`src/rtl/rv_isa_pkg.sv`:
```
// ---------------------------------------------------------------------------
// rv_isa_pkg
// Purpose : Shared RV32I/M ALU encodings. The instruction encoder and the ALU
//           decoder both import this package so they agree on every field.
// Contents: op_e operation enum (matches the encoder's in_op numbering),
//           major opcodes, funct3/funct7 constants and small lookup helpers.
// ---------------------------------------------------------------------------
package rv_isa_pkg;

  typedef enum logic [3:0] {
    OP_ADD  = 4'd0,
    OP_SUB  = 4'd1,
    OP_MUL  = 4'd2,
    OP_AND  = 4'd3,
    OP_OR   = 4'd4,
    OP_XOR  = 4'd5,
    OP_SLT  = 4'd6,
    OP_SLTU = 4'd7,
    OP_SRA  = 4'd8,
    OP_SRL  = 4'd9,
    OP_SLL  = 4'd10
  } op_e;

  localparam logic [3:0] OP_LAST = 4'd10;

  localparam logic [6:0] OPC_OP     = 7'b0110011;
  localparam logic [6:0] OPC_OP_IMM = 7'b0010011;

  localparam logic [2:0] F3_ADD  = 3'b000;
  localparam logic [2:0] F3_SLL  = 3'b001;
  localparam logic [2:0] F3_SLT  = 3'b010;
  localparam logic [2:0] F3_SLTU = 3'b011;
  localparam logic [2:0] F3_XOR  = 3'b100;
  localparam logic [2:0] F3_SR   = 3'b101;
  localparam logic [2:0] F3_OR   = 3'b110;
  localparam logic [2:0] F3_AND  = 3'b111;

  localparam logic [6:0] F7_BASE   = 7'b0000000;
  localparam logic [6:0] F7_ALT    = 7'b0100000;
  localparam logic [6:0] F7_MULDIV = 7'b0000001;

  // funct3 for an operation; unknown ops map to the ADD group (they are
  // flagged illegal separately and never enqueued).
  function automatic logic [2:0] funct3_of(input logic [3:0] op);
    logic [2:0] f3;
    case (op)
      OP_ADD, OP_SUB, OP_MUL: f3 = F3_ADD;
      OP_SLL:                 f3 = F3_SLL;
      OP_SLT:                 f3 = F3_SLT;
      OP_SLTU:                f3 = F3_SLTU;
      OP_XOR:                 f3 = F3_XOR;
      OP_SRL, OP_SRA:         f3 = F3_SR;
      OP_OR:                  f3 = F3_OR;
      OP_AND:                 f3 = F3_AND;
      default:                f3 = F3_ADD;
    endcase
    return f3;
  endfunction

  // funct7 for an operation; also valid for immediate shifts (SRAI uses ALT).
  function automatic logic [6:0] funct7_of(input logic [3:0] op);
    logic [6:0] f7;
    case (op)
      OP_SUB, OP_SRA: f7 = F7_ALT;
      OP_MUL:         f7 = F7_MULDIV;
      default:        f7 = F7_BASE;
    endcase
    return f7;
  endfunction

  // True for the three shift operations (immediate form carries shamt).
  function automatic logic op_is_shift(input logic [3:0] op);
    logic sh;
    case (op)
      OP_SLL, OP_SRL, OP_SRA: sh = 1'b1;
      default:                sh = 1'b0;
    endcase
    return sh;
  endfunction

endpackage

```
`src/rtl/rv_sync_fifo.sv`:
```
// ---------------------------------------------------------------------------
// rv_sync_fifo
// Purpose : Small synchronous FIFO with show-ahead output (head word is
//           visible on data_o whenever valid_o is high, zero when empty).
// Ports   : clk, rst (sync, active-low), push_i/data_i write side,
//           pop_i read side, data_o/valid_o head word, count_o occupancy.
// DEPTH must be a power of two >= 2 so the pointers wrap naturally.
// ---------------------------------------------------------------------------
module rv_sync_fifo #(
  parameter int WIDTH = 32,
  parameter int DEPTH = 2
) (
  input  logic                     clk,
  input  logic                     rst,
  input  logic                     push_i,
  input  logic [WIDTH-1:0]         data_i,
  input  logic                     pop_i,
  output logic [WIDTH-1:0]         data_o,
  output logic                     valid_o,
  output logic [$clog2(DEPTH):0]   count_o
);

  localparam int AW = $clog2(DEPTH);
  localparam int CW = AW + 1;
  localparam logic [CW-1:0] FULL_CNT = CW'(DEPTH);

  logic [WIDTH-1:0] mem_q [DEPTH];
  logic [AW-1:0]    wr_ptr_q, wr_ptr_d;
  logic [AW-1:0]    rd_ptr_q, rd_ptr_d;
  logic [CW-1:0]    count_q, count_d;
  logic             do_push_s, do_pop_s;

  // Guarded push/pop and next-state for pointers and occupancy.
  always_comb begin
    do_pop_s  = pop_i && (count_q != '0);
    // A push into a full FIFO is only taken when a pop frees a slot.
    do_push_s = push_i && ((count_q != FULL_CNT) || do_pop_s);
    wr_ptr_d  = wr_ptr_q;
    rd_ptr_d  = rd_ptr_q;
    count_d   = count_q;
    if (do_push_s) begin
      wr_ptr_d = wr_ptr_q + AW'(1);
    end else begin
      wr_ptr_d = wr_ptr_q;
    end
    if (do_pop_s) begin
      rd_ptr_d = rd_ptr_q + AW'(1);
    end else begin
      rd_ptr_d = rd_ptr_q;
    end
    if (do_push_s && !do_pop_s) begin
      count_d = count_q + CW'(1);
    end else if (!do_push_s && do_pop_s) begin
      count_d = count_q - CW'(1);
    end else begin
      count_d = count_q;
    end
  end

  // Pointer and occupancy registers; reset discards all contents.
  always_ff @(posedge clk) begin
    if (!rst) begin
      wr_ptr_q <= '0;
      rd_ptr_q <= '0;
      count_q  <= '0;
    end else begin
      wr_ptr_q <= wr_ptr_d;
      rd_ptr_q <= rd_ptr_d;
      count_q  <= count_d;
    end
  end

  // Storage array; stale entries are harmless because data_o is masked.
  always_ff @(posedge clk) begin
    if (do_push_s) begin
      mem_q[wr_ptr_q] <= data_i;
    end
  end

  assign valid_o = (count_q != '0);
  assign data_o  = valid_o ? mem_q[rd_ptr_q] : '0;
  assign count_o = count_q;

endmodule

```
`src/rtl/rv_instr_encoder.sv`:
```
// ---------------------------------------------------------------------------
// rv_instr_encoder
// Purpose : Builds RV32I/M R-type and I-type ALU instruction words from
//           decoded fields, drops illegal requests (with a one-cycle error
//           pulse) and streams legal words out through a small FIFO.
// Ports   : clk, rst (sync, active-low)
//           in_valid/in_ready + in_op, in_imm_sel, in_rd, in_rs1, in_rs2,
//           in_imm  : request side
//           out_valid/out_ready + out_code : encoded word stream
//           err_illegal : pulse, previous accepted request was illegal
//           issued_cnt  : number of words popped, wraps
// ---------------------------------------------------------------------------
module rv_instr_encoder #(
  parameter int DEPTH = 2,
  parameter int CNT_W = 16
) (
  input  logic             clk,
  input  logic             rst,
  input  logic             in_valid,
  output logic             in_ready,
  input  logic [3:0]       in_op,
  input  logic             in_imm_sel,
  input  logic [4:0]       in_rd,
  input  logic [4:0]       in_rs1,
  input  logic [4:0]       in_rs2,
  input  logic [11:0]      in_imm,
  output logic             out_valid,
  input  logic             out_ready,
  output logic [31:0]      out_code,
  output logic             err_illegal,
  output logic [CNT_W-1:0] issued_cnt
);

  import rv_isa_pkg::*;

  localparam int CW = $clog2(DEPTH) + 1;

  logic [2:0]       f3_s;
  logic [6:0]       f7_s;
  logic             is_shift_s;
  logic             illegal_s;
  logic [31:0]      code_s;
  logic             accept_s, push_s, pop_s;
  logic [CW-1:0]    fifo_count_s;
  logic             err_q, err_d;
  logic [CNT_W-1:0] cnt_q, cnt_d;

  // Field lookup, legality check and word assembly for the current request.
  always_comb begin
    f3_s       = funct3_of(in_op);
    f7_s       = funct7_of(in_op);
    is_shift_s = op_is_shift(in_op);
    illegal_s  = 1'b0;
    if (in_op > OP_LAST) begin
      illegal_s = 1'b1;
    end else if (in_imm_sel && ((in_op == OP_SUB) || (in_op == OP_MUL))) begin
      illegal_s = 1'b1;
    end else if (in_imm_sel && is_shift_s && (in_imm[11:5] != 7'd0)) begin
      // Immediate shifts only have a 5-bit shamt; upper bits must be zero.
      illegal_s = 1'b1;
    end else begin
      illegal_s = 1'b0;
    end
    code_s = 32'd0;
    if (!in_imm_sel) begin
      code_s = {f7_s, in_rs2, in_rs1, f3_s, in_rd, OPC_OP};
    end else if (is_shift_s) begin
      code_s = {f7_s, in_imm[4:0], in_rs1, f3_s, in_rd, OPC_OP_IMM};
    end else begin
      code_s = {in_imm, in_rs1, f3_s, in_rd, OPC_OP_IMM};
    end
  end

  // Handshake: ready depends only on registered occupancy and the pop side.
  assign in_ready = (fifo_count_s < CW'(DEPTH)) || (out_valid && out_ready);
  assign accept_s = in_valid && in_ready;
  assign push_s   = accept_s && !illegal_s;
  assign pop_s    = out_valid && out_ready;

  rv_sync_fifo #(
    .WIDTH (32),
    .DEPTH (DEPTH)
  ) u_fifo (
    .clk     (clk),
    .rst     (rst),
    .push_i  (push_s),
    .data_i  (code_s),
    .pop_i   (pop_s),
    .data_o  (out_code),
    .valid_o (out_valid),
    .count_o (fifo_count_s)
  );

  // Next state for the error pulse and the issued-word counter.
  always_comb begin
    err_d = accept_s && illegal_s;
    cnt_d = cnt_q;
    if (pop_s) begin
      cnt_d = cnt_q + CNT_W'(1);
    end else begin
      cnt_d = cnt_q;
    end
  end

  // Error pulse and issued counter registers.
  always_ff @(posedge clk) begin
    if (!rst) begin
      err_q <= 1'b0;
      cnt_q <= '0;
    end else begin
      err_q <= err_d;
      cnt_q <= cnt_d;
    end
  end

  assign err_illegal = err_q;
  assign issued_cnt  = cnt_q;

endmodule

```
`config.mk`:
```
export PLATFORM = asap7
export DESIGN_NAME = rv_instr_encoder
export DESIGN_NICKNAME = d
export VERILOG_FILES = /design/src/rtl/rv_isa_pkg.sv /design/src/rtl/rv_sync_fifo.sv /design/src/rtl/rv_instr_encoder.sv
export SDC_FILE = /design/constraint.sdc
export NUM_CORES = 1
export LEC_CHECK = 0
export ABC_CLOCK_PERIOD_IN_PS = 244
export BUFFER_PORTS_ARGS = -buffer_cell BUFx2_ASAP7_75t_R
export CORE_UTILIZATION = 45
export CORNER = BC
export DETAILED_ROUTE_END_ITERATION = 8
export PLACE_DENSITY = 0.81
export SLEW_MARGIN = 40
export SYNTH_ARGS = -nofsm -noshare
export SYNTH_HDL_FRONTEND = slang
export SYNTH_SLANG_ARGS = --single-unit
```
`constraint.sdc`:
```
# times in ps, capacitances in fF
create_clock -name clk -period 244 [get_ports clk]
set_input_delay 24.4 -clock clk [delete_from_list [all_inputs] [get_ports clk]]
set_output_delay 24.4 -clock clk [all_outputs]
set_load 1 [all_outputs]
```
; Word level (Yosys, flattened, before mapping)
; Memories as Yosys holds them, arrays and structs flattened. A register that Yosys moved wholly into a read port is not among the register bits.
; Index checks and enable logic that the tools add are counted.
[word_totals]
reg_bits = 21
ramBits = 64
rom_bits = 48
in_bits = 36
output_inout_bits = 51
elab_cells = 56
mem_count = 2
[op_classes]
add_sub_neg = 5
n_lt_le_gt_ge = 2
n_eq_ne = 6
muxes = 14
n_reduce_logical = 22
[mem_list]
columns = name, depth, word_bits, rd, rd_ports_with_merged_regs, write_ports, line
row1 = u_fifo.mem_q, 2, 32, 1, 1, 1, rv_sync_fifo.sv:27  ; logic [WIDTH-1:0] mem_q [DEPTH];
row2 = (no name shown), 16, 3, 1, 0, 0, rv_isa_pkg.sv:46  ; case (op)
[ops]
columns = op, n
row1 = 2-to-1 mux 32 bit, 3
row2 = "adder 16 x 1 -> 16 bit, second input constant", 1
row3 = "== test 4 bit, second input constant", 3
row4 = case mux 6 bit (2 select lines), 1
row5 = logical AND 1 bit, 11
row6 = 2-to-1 mux 1 bit, 8
row7 = nonzero test 7 bit, 1
row8 = "== test 4 x 1 -> 1 bit, second input constant", 1
row9 = "== test 4 x 2 -> 1 bit, second input constant", 1
row10 = "greater-than comparator 4 bit, second input constant", 1
row11 = 2-to-1 mux 2 bit, 2
row12 = nonzero test 2 bit, 2
row13 = zero test 1 bit, 3
row14 = logical OR 1 bit, 3
row15 = OR reduction 3 bit, 1
row16 = "adder 1 bit, second input constant", 2
row17 = "adder 2 x 1 -> 2 bit, second input constant", 1
row18 = "less-than comparator 2 bit, second input constant", 1
row19 = "!= test 2 bit, second input constant", 1
row20 = OR reduction 2 bit, 1
row21 = "subtractor 2 x 1 -> 2 bit, second input constant", 1

; Logic depth before layout (Yosys ltp)
; Gate-level depths: netlist (run 1).
[logic_depth]
word_depth = 15
ltp_mapped = 8
depth_no_buf = 6

; By module
; Synthesis (run 1) repeated with hierarchy kept, for this count alone.
[unflattened]
hier_cells = 496
area_unflattened_um2 = 62.373
[modules_own_cells]
columns = mod, instances, cells_each, area_per_inst_um2, seq_area_each_um2
row1 = rv_sync_fifo, 1, 350, 46.102, 20.120
row2 = rv_instr_encoder, 1, 146, 16.271, 4.957

; Least setup slack after synthesis (run 1)
; OpenSTA, ideal clock, no wires.
[synth_timing]
path_type = register to register
startpoint = register u_fifo.count_q[1], in the netlist u_fifo.count_o[1]
endpoint = register cnt_q[14], in the netlist issued_cnt[14]
setup_ps = 15.2
arrival_ps = 185.4
required_ps = 228.8
setup_slack_ps = 43.4
stages_incl_launch_ff = 7
path_buffers = 1
period_less_slack_ps = 200.6
cell_sequence = DFFHQNx1 -> AND2x2 -> OR5x1 -> BUFx3 -> OR5x1 -> NAND2x1 -> AND3x2
[synth_via]
elab_chain_cells = 2
[synth_lines]
columns = element, line
row1 = start: declaration, rv_sync_fifo.sv:30  ; logic [CW-1:0] count_q, count_d;
row2 = start signal: assignment, rv_sync_fifo.sv:69  ; count_q <= count_d;
row3 = nonzero test 2 bit, rv_sync_fifo.sv:80  ; assign valid_o = (count_q != '0);
row4 = logical AND 1 bit, rv_instr_encoder.sv:78  ; assign pop_s = out_valid && out_ready;
row5 = end signal: assignment, rv_instr_encoder.sv:112  ; cnt_q <= cnt_d;
row6 = end: declaration, rv_instr_encoder.sv:46  ; logic [CNT_W-1:0] cnt_q, cnt_d;
; Every way passes these cells.
; A chain may end at the register's enable or synchronous reset.

; Worst setup path in the final report (run 1)
[layout_timing]
startpoint = register u_fifo.count_q[1], in the netlist u_fifo.count_o[1]
endpoint = output port out_code[29]
[layout_via]
elab_chain_cells = 2
[layout_lines]
columns = element, line
row1 = nonzero test 2 bit, rv_sync_fifo.sv:80
row2 = 2-to-1 mux 32 bit, rv_sync_fifo.sv:81  ; assign data_o = valid_o ? mem_q[rd_ptr_q] : '0;
row3 = end: declaration, rv_instr_encoder.sv:29  ; output logic [31:0] out_code,
; Every way passes these cells.

==> results of run 1 <==
==> sequential cells by signal, indices dropped and copies added, names as in the netlist, named ones only <==
register,flops
u_fifo.count_o,2
u_fifo.wr_ptr_q,1
u_fifo.rd_ptr_q,1
u_fifo.mem_q,52
issued_cnt,16
err_illegal,1
==> worst paths after layout <==
| path | from | end | slack (ps) | depth (start not counted) |
|---|---|---|---|---|
| setup reg to reg | u_fifo.count_o[1] | issued_cnt[7] | 26 | 5 |
| hold reg to reg | u_fifo.mem_q[1][5] | u_fifo.mem_q[1][5] | 45 | 2 |
| hold / removal | in_imm[6] | u_fifo.mem_q[1][26] | 3 | 3 |
| setup / recovery | u_fifo.count_o[1] | out_code[29] | 10 | 5 |
==> final cells by class <==
cell class	count	area, sq um
multi-input cells	264	26.1
clock inverters	3	0.248
well taps	80	2.33
fillers	609	55.2
tie cells	3	0.131
clock buffers	13	2.30
repair buffers	100	7.54
inverters	54	2.36
flip-flops and latches	74	21.6
==> layer usage <==
layer  share of wire  up-vias  track usage
M1                 -     1537            -
M5             0.041        0       0.0304
M4              0.10       45       0.0321
M6                 0        0            0
M2              0.39     2013        0.151
M7                 0        -            0
M3              0.46      191        0.139
==> critical path: stages (launching register included) <==
cell and delay, ps:
DFFHQNx1 49, AND2x2 20, INVx1 8, BUFx3 27, OA211x2 37, BUFx2 14
==> cells by family (layout without fill, tap and decap cells) <==
| group | count (synthesis) | in the layout | share of synthesized area |
|---|---|---|---|
| other | 1 | 3 | 0.000811 |
| XOR/XNOR | 10 | 10 | 0.0303 |
| flip-flops | 74 | 74 | 0.400 |
| AND/OR/NAND/NOR | 151 | 151 | 0.250 |
| AO/OA/AOI/OAI | 103 | 103 | 0.203 |
| buffers and inverters | 87 | 170 | 0.115 |
==> per-stage QoR <==
stage	cells	cell area [sq um]
after floorplan	428	54.0
after global placement	563	59.2
after detailed placement	563	59.2
after CTS	590	62.5
after global routing	591	62.6
final	591	62.6
==> synthesized netlist by cell type, types with 7 or more instances <==
master    instances  area [sq um]
AND2x2           17          1.49
AND3x1           15          1.31
AO21x1           10         0.875
BUFx2            18          1.31
DFFHQNx1         74          21.6
INVx1            54          2.36
NAND2x1          88          7.70
OA211x2          29          3.38
OA21x2           55          5.61
OR2x2             7         0.612
OR3x1             7         0.612
OR4x1             8         0.816
==> power by group <==
group	switching [mW]	leakage (nW)	internal [mW]	total [mW]
registers	0.0780	11.2	0.629	0.707
logic	0.163	26.0	0.251	0.415
clock network	0.176	2.28	0.264	0.440
total	0.417	39.4	1.14	1.56
==> qor.yml, run 1 <==
pwr:
  fin_total_pwr_mw: 1.56
  power_leakage_nw: 39.4
  powerDensity_nw_per_um2: 24900
  peakVddDrop_uv: 9690
logic_synthesis:
  yosys_warnings: 1
  synthCells: 426
  synth.avg_cell_area_sq_um: 0.127
  synth_seq_cells: 74
  synth_seq_area_share: 0.400
  synth_ff_type: "DFFHQNx1"
  synthArstFlopShare: 0
  yosysUniqueCellTypes: 29
  syn_area_sq_um: 53.9
sta:
  period_share: 0.959
  slew_headroom: 0.740
  layout_setup_ws_ps: 9.91
  clock.fmax_mhz: 4270
  fin_crit_ps: 234
  whs_ps: 3.35
  slew_viol_final: 0
  skew_ps: 2.65
  hold_viol: 0
  tightest_slew_ps: 83.1
  tns_ps: 0
  setup_viol: 0
  rsz0062_at_grt: "false"
die:
  initial_core_util: 0.458
  dieHeight_um: 12.9
  rows: 40
  coreArea_sq_um: 118
  dieWidth_um: 12.9
  dieArea_sq_um: 168
  io-pin-count: 87
critical_path:
  crit_fanout: 30
  worstPathRequired_ps: 220
  cp-end-kind: "output pin"
  crit_type: "reg -> out"
  arrival_ps: 210
  worstSetupStartpointType: "flop"
detailed_routing:
  wl_m2_um: 378
  first_iter_violations: 51
  post_drt_wl_per_cell_um: 1.63
  wl_m4_um: 101
  ant_nets: 0
  vias: 3786
  first_pass_iters: 3
  vias_per_cell: 6.41
  route.detailed.drc: 0
  drt-total-wl_um: 964
  route.m3.wl_um: 443
global_route:
  grt_max_degree: 53
  grt_remaining_overflow: 0
  first_global_vias: 3752
  grt_usage: 0.0715
  grt_pass1_wl_mm: 1.59
finish:
  antenna_cells: 0
  fin_util: 0.531
  drive_above_1_share: 0.460
  finalNetCount: 542
  area_growth_pct: 16.1
  final_common_cell: "BUFx2"
  layout_common_cells: "96 x BUFx2, 88 x NAND2x1, 74 x DFFHQNx1"
placement:
  place_ws_ps: 24.5
  place_hpwl_um: 665
  gp_congestion: 0.541
  port_buffers: 83
clock_network:
  clkTransAtPathRegs_ps: 19
  clk_path_buf_depth: 2
  postCtsSetupBuffers: 0
  ctsHoldBuffers: 11
  ctsResizeCount: 0
  clockRootBuffer: "BUFx4"
  cts_sinks: 74
  numCtsBuffers: 9
  clk_latency_ps: 47
  htreeDepth: 3
  tritoncts: "built"
outcome:
  run_status: "finished clean"
flow_run:
  cap_violations: 0
min_path:
  hp-class: "in -> reg"
Note: power is estimated with default switching activity, not from simulation.
==> run 2, diff against run 1 <==
--- a/config.mk
+++ b/config.mk
@@ -5,7 +5,8 @@
 export SDC_FILE = /design/constraint.sdc
 export NUM_CORES = 1
 export LEC_CHECK = 0
-export ABC_CLOCK_PERIOD_IN_PS = 244
+export ABC_AREA = 1
+export ABC_CLOCK_PERIOD_IN_PS = 240
 export BUFFER_PORTS_ARGS = -buffer_cell BUFx2_ASAP7_75t_R
 export CORE_UTILIZATION = 45
 export CORNER = BC
==> constraint.sdc (replaced) <==
# times in ps, capacitances in fF
create_clock -name clk -period 240 [get_ports clk]
set_input_delay 24 -clock clk [delete_from_list [all_inputs] [get_ports clk]]
set_output_delay 24 -clock clk [all_outputs]
set_load 1 [all_outputs]
==> qor.yml, run 2 <==
outcome:
  run_status: "finished clean"
logic_synthesis:
  ys_top_cells_by_area: "DFFHQNx1 39%, AOI21x1 13%, NOR2x1 12%, NAND2x1 6.9%, OA211x2 5.7%"
  netlist.area_leader.share: 0.388
  synthCells: 454
  synth_compound_gate_area_share: 0.253
  synth_ff_type: "DFFHQNx1"
  ys_top_cells_by_count: "74 x DFFHQNx1, 74 x NOR2x1, 64 x INVx1"
  yosys_warnings: 1
  synthArstFlopShare: 0
  yosysUniqueCellTypes: 24
  synth_seq_cells: 74
  synth_seq_area_share: 0.388
  synth_xor_area_frac: 0
  yosysTopAreaCell: "DFFHQNx1"
  synth_comb_area_leader: "simple AND/OR/NAND/NOR gates"
  synth.avg_cell_area_sq_um: 0.122
  synth-simple-area-share: 0.267
  syn_area_sq_um: 55.6
  synth_fa_ha_area_frac: 0
placement:
  gp_congestion: 0.518
  port_buffers: 83
  dp_cells: 604
  place_ws_ps: 15.8
  place_hpwl_um: 772
die:
  initial_core_util: 0.465
  dieArea_sq_um: 172
  io-pin-count: 87
  rows: 40
  dieWidth_um: 13.1
  dieHeight_um: 13.1
  coreArea_sq_um: 120
finish:
  layout.cells.non_filler: 637
  drive_above_1_share: 0.330
  largest-register: "u_fifo.mem_q"
  largest_register_ff_count: 52
  antenna_cells: 0
  final_common_cell: "BUFx2"
  area_growth_pct: 20.3
  fin_util: 0.559
  finalNetCount: 588
  layout_common_cells: "100 x BUFx2, 74 x NOR2x1, 73 x DFFHQNx1"
sta:
  clock.fmax_mhz: 4310
  slew_headroom: 0.641
  period_share: 0.967
  setup_viol: 0
  tns_ps: 0
  rsz0062_at_grt: "false"
  hold_viol: 0
  skew_ps: 3.62
  slew_viol_final: 0
  tightest_slew_ps: 115
  fin_crit_ps: 232
  layout_setup_ws_ps: 8.01
clock_network:
  numCtsBuffers: 9
  htreeDepth: 3
  clk_latency_ps: 48
  clockRootBuffer: "BUFx4"
  clk_path_buf_depth: 2
  postCtsSetupBuffers: 0
  tritoncts: "built"
  cts_sinks: 74
  clkTransAtPathRegs_ps: 20
critical_path:
  cp-end-kind: "output pin"
  crit_fanout: 30
  cp_slowest_stage_delay_ps: 50
  crit_buf_inv: 3
  path_delay_family: "flip-flops"
  worstPathRequired_ps: 216
  critPathSlowestCell: "DFFHQNx2"
  crit_type: "reg -> out"
  crit_chain: "AND2x2 -> INVx1 -> BUFx3 -> OA211x2 -> BUFx2"
  worstSetupStartpointType: "flop"
  arrival_ps: 208
pwr:
  power_leakage_nw: 39.2
  fin_total_pwr_mw: 1.45
  peakVddDrop_uv: 9150
  powerDensity_nw_per_um2: 21700
detailed_routing:
  vias: 4024
  first_iter_violations: 58
  first_pass_iters: 4
  post_drt_wl_per_cell_um: 1.60
  vias_per_cell: 6.32
  route.detailed.drc: 0
  ant_nets: 0
  drt-total-wl_mm: 1.02
global_route:
  first_global_vias: 3898
  grt_pass1_wl_mm: 1.71
  grt_max_degree: 53
  grt_usage: 0.0737
  grt_remaining_overflow: 0
min_path:
  hp-class: "in -> reg"
flow_run:
  cap_violations: 0
-- run 2: routing by layer --
metal / GRT usage / up-vias / wire length [um]
M7: 0 / - / 0
M6: 0 / 0 / 0
M5: 0.0252 / 0 / 38
M4: 0.0285 / 47 / 98
M3: 0.140 / 212 / 471
M2: 0.167 / 2115 / 412
M1: - / 1650 / -
-- run 2: path summary, 6_finish.rpt --
kind | from | end | slack, ps | cells after the start
setup / recovery | u_fifo.count_o[0] | out_code[24] | 8 | 5
hold / removal | in_rd[1] | u_fifo.mem_q[0][8] | 2 | 4
setup reg to reg | u_fifo.count_o[1] | u_fifo.mem_q[0][8] | 23 | 8
hold reg to reg | u_fifo.mem_q[1][25] | u_fifo.mem_q[1][25] | 36 | 1
-- run 2: what timing repair did --
action	in CTS	in global routing
endpoints found under the setup margin	0	15
hold buffers	11	6
gates resized for setup	0	1
endpoints found under the hold margin	22	8
-- run 2: cell type report --
type / count / area, sq um
Timing Repair Buffer: 111 / 8.54
Clock inverter: 5 / 0.671
Tap cell: 80 / 2.33
Inverter: 65 / 2.86
Clock buffer: 11 / 1.79
Sequential cell: 74 / 21.6
Tie cell: 3 / 0.131
Fill cell: 622 / 52.8
Multi-Input combinational cell: 288 / 28.9
-- run 2: power breakdown --
| group | switching (mW) | internal, mW | leakage (nW) |
|---|---|---|---|
| Combinational | 0.169 | 0.169 | 26.0 |
| Clock | 0.190 | 0.215 | 1.95 |
| Sequential | 0.0816 | 0.628 | 11.2 |
| Total | 0.440 | 1.01 | 39.2 |
-- run 2: cell families after synthesis --
family,after synthesis
other cells,1
buf+inv,91
compound gates,124
flops,74
simple gates,164
-- run 2: worst register-to-register path, stage delays in order, from the launching register on --
cell and delay (ps):
DFFHQNx1 43, OR2x2 21, AND2x2 23, NAND2x2 18, INVx2 13, NAND2x2 14
BUFx6f 25, NOR2x1 38, AOI21x1 12
-- run 2: metrics by stage --
step | area (sq um) | hold slack [ps]
final | 66.8 | 1.80
after global routing | 66.8 | 0.210
after CTS | 66.4 | 0.102
after detailed placement | 63.1 | 36.2
after global placement | 63.1 | 35.9
after floorplan | 55.6 | 26.2
==> run 3, diff against run 2 <==
--- a/config.mk
+++ b/config.mk
@@ -5,13 +5,12 @@
 export SDC_FILE = /design/constraint.sdc
 export NUM_CORES = 1
 export LEC_CHECK = 0
-export ABC_AREA = 1
 export ABC_CLOCK_PERIOD_IN_PS = 240
 export BUFFER_PORTS_ARGS = -buffer_cell BUFx2_ASAP7_75t_R
-export CORE_UTILIZATION = 45
+export CORE_UTILIZATION = 46
 export CORNER = BC
 export DETAILED_ROUTE_END_ITERATION = 8
-export PLACE_DENSITY = 0.81
+export PLACE_DENSITY = 0.82
 export SLEW_MARGIN = 40
 export SYNTH_ARGS = -nofsm -noshare
 export SYNTH_HDL_FRONTEND = slang
==> qor.yml, run 3 (synthesized netlist as in run 1, its figures left out) <==
detailed_routing:
  ant_nets: 0
  route.m3.wl_um: 443
  drt-total-wl_um: 951
  vias_per_cell: 6.24
  route.detailed.drc: 0
  first_pass_iters: 3
  wl_m2_um: 375
  first_iter_violations: 90
  post_drt_wl_per_cell_um: 1.61
  vias: 3692
  wl_m4_um: 93
die:
  rows: 39
  initial_core_util: 0.474
  dieWidth_um: 12.8
  coreArea_sq_um: 114
  dieHeight_um: 12.8
  dieArea_sq_um: 165
  io-pin-count: 87
critical_path:
  crit_buf_inv: 3
  cp-end-kind: "output pin"
  arrival_ps: 207
  cp_slowest_stage_delay_ps: 48
  path_delay_family: "buffers and inverters"
  crit_type: "reg -> out"
  reg2reg_from: "u_fifo.count_o[1]"
  worstSetupStartpointType: "flop"
  cp-startpoint: "u_fifo.count_o[1]"
  crit_chain: "AND2x2 -> INVx1 -> BUFx3 -> OA211x2 -> BUFx2"
  crit_fanout: 30
  worstPathRequired_ps: 216
  critPathSlowestCell: "DFFHQNx1"
pwr:
  peakVddDrop_uv: 13800
  power_leakage_nw: 39.6
  fin_total_pwr_mw: 1.56
  powerDensity_nw_per_um2: 24900
global_route:
  first_global_vias: 3620
  grt_usage: 0.0713
  grt_max_degree: 53
  grt_remaining_overflow: 0
  grt_pass1_wl_mm: 1.56
finish:
  antenna_cells: 0
  drive_above_1_share: 0.463
  layout_common_cells: "96 x BUFx2, 88 x NAND2x1, 74 x DFFHQNx1"
  final_common_cell: "BUFx2"
  finalNetCount: 545
  area_growth_pct: 16.1
  fillers: 610
  layout.cells.non_filler: 592
  largest_register_ff_count: 52
  largest-register: "u_fifo.mem_q"
sta:
  fin_crit_ps: 231
  tns_ps: 0
  hold_viol: 0
  clock.fmax_mhz: 4320
  tightest_slew_ps: 88.2
  period_share: 0.964
  rsz0062_at_grt: "false"
  slew_headroom: 0.724
  slew_viol_final: 0
  skew_ps: 2.60
  setup_viol: 0
placement:
  dp_cells: 563
  port_buffers: 83
  place_hpwl_um: 676
  gp_congestion: 0.526
min_path:
  holdCritStartpoint: "in_imm[7]"
  hp-class: "in -> reg"
clock_network:
  tritoncts: "built"
  ctsResizeCount: 0
  htreeDepth: 3
  cts_sinks: 74
  clkTransAtPathRegs_ps: 19
  clk_path_buf_depth: 2
  clk_latency_ps: 47
  clockRootBuffer: "BUFx4"
  numCtsBuffers: 9
flow_run:
  cap_violations: 0
outcome:
  run_status: "finished clean"
## run 3: tightest hold or removal path, stage by stage
cell and delay, ps:
BUFx2 11, AND3x1 12, OA21x2 16
## run 3: path summary, 6_finish.rpt
path / end / slack, ps / cells past startpoint
worst max-delay path: out_code[30] / 9 / 5
worst min-delay path: u_fifo.mem_q[0][27] / 3 / 3
worst max register to register: u_fifo.mem_q[1][8] / 33 / 6
worst min register to register: u_fifo.mem_q[1][10] / 45 / 2
## run 3: what timing repair did
action,4_1_cts,5_1_grt
endpoints found under the hold margin,21,1
setup buffers,0,1
setup endpoints to repair,0,22
hold buffers,11,1
## run 3: area by class of cell
class	count	area, sq um	share of cell area
multi-input combinational	264	26.1	0.417
sequential	74	21.6	0.345
timing repair buffer	103	7.80	0.125
inverter	54	2.36	0.0377
tap	78	2.27	0.0363
clock buffer	13	2.10	0.0335
clock inverter	3	0.277	0.00442
tie	3	0.131	0.00210
## run 3: where the power goes
part           leakage, nW  internal [mW]  switching, mW
Sequential            11.2          0.639         0.0803
Clock                 2.08          0.242          0.178
Combinational         26.3          0.256          0.166
## run 3: per-stage QoR
stage | hold WS [ps] | utilization | setup slack, ps | instance area (sq um)
global route | 0.656 | 0.551 | 0.949 | 62.6
CTS | 0.574 | 0.549 | 7.19 | 62.5
finish | 2.77 | 0.551 | 8.58 | 62.6
floorplan | 23.5 | - | 39.4 | 54.0
global placement | 39.1 | 0.521 | 32.3 | 59.3
detailed placement | 39.3 | 0.521 | 30.8 | 59.3
## run 3: metal layers
metal | track usage | up-vias | part of all wire
M5 | 0.0271 | 0 | 0.041
M2 | 0.152 | 1918 | 0.39
M6 | 0 | 0 | 0
M4 | 0.0316 | 50 | 0.098
M3 | 0.139 | 181 | 0.47
M1 | - | 1543 | -
M7 | 0 | - | 0
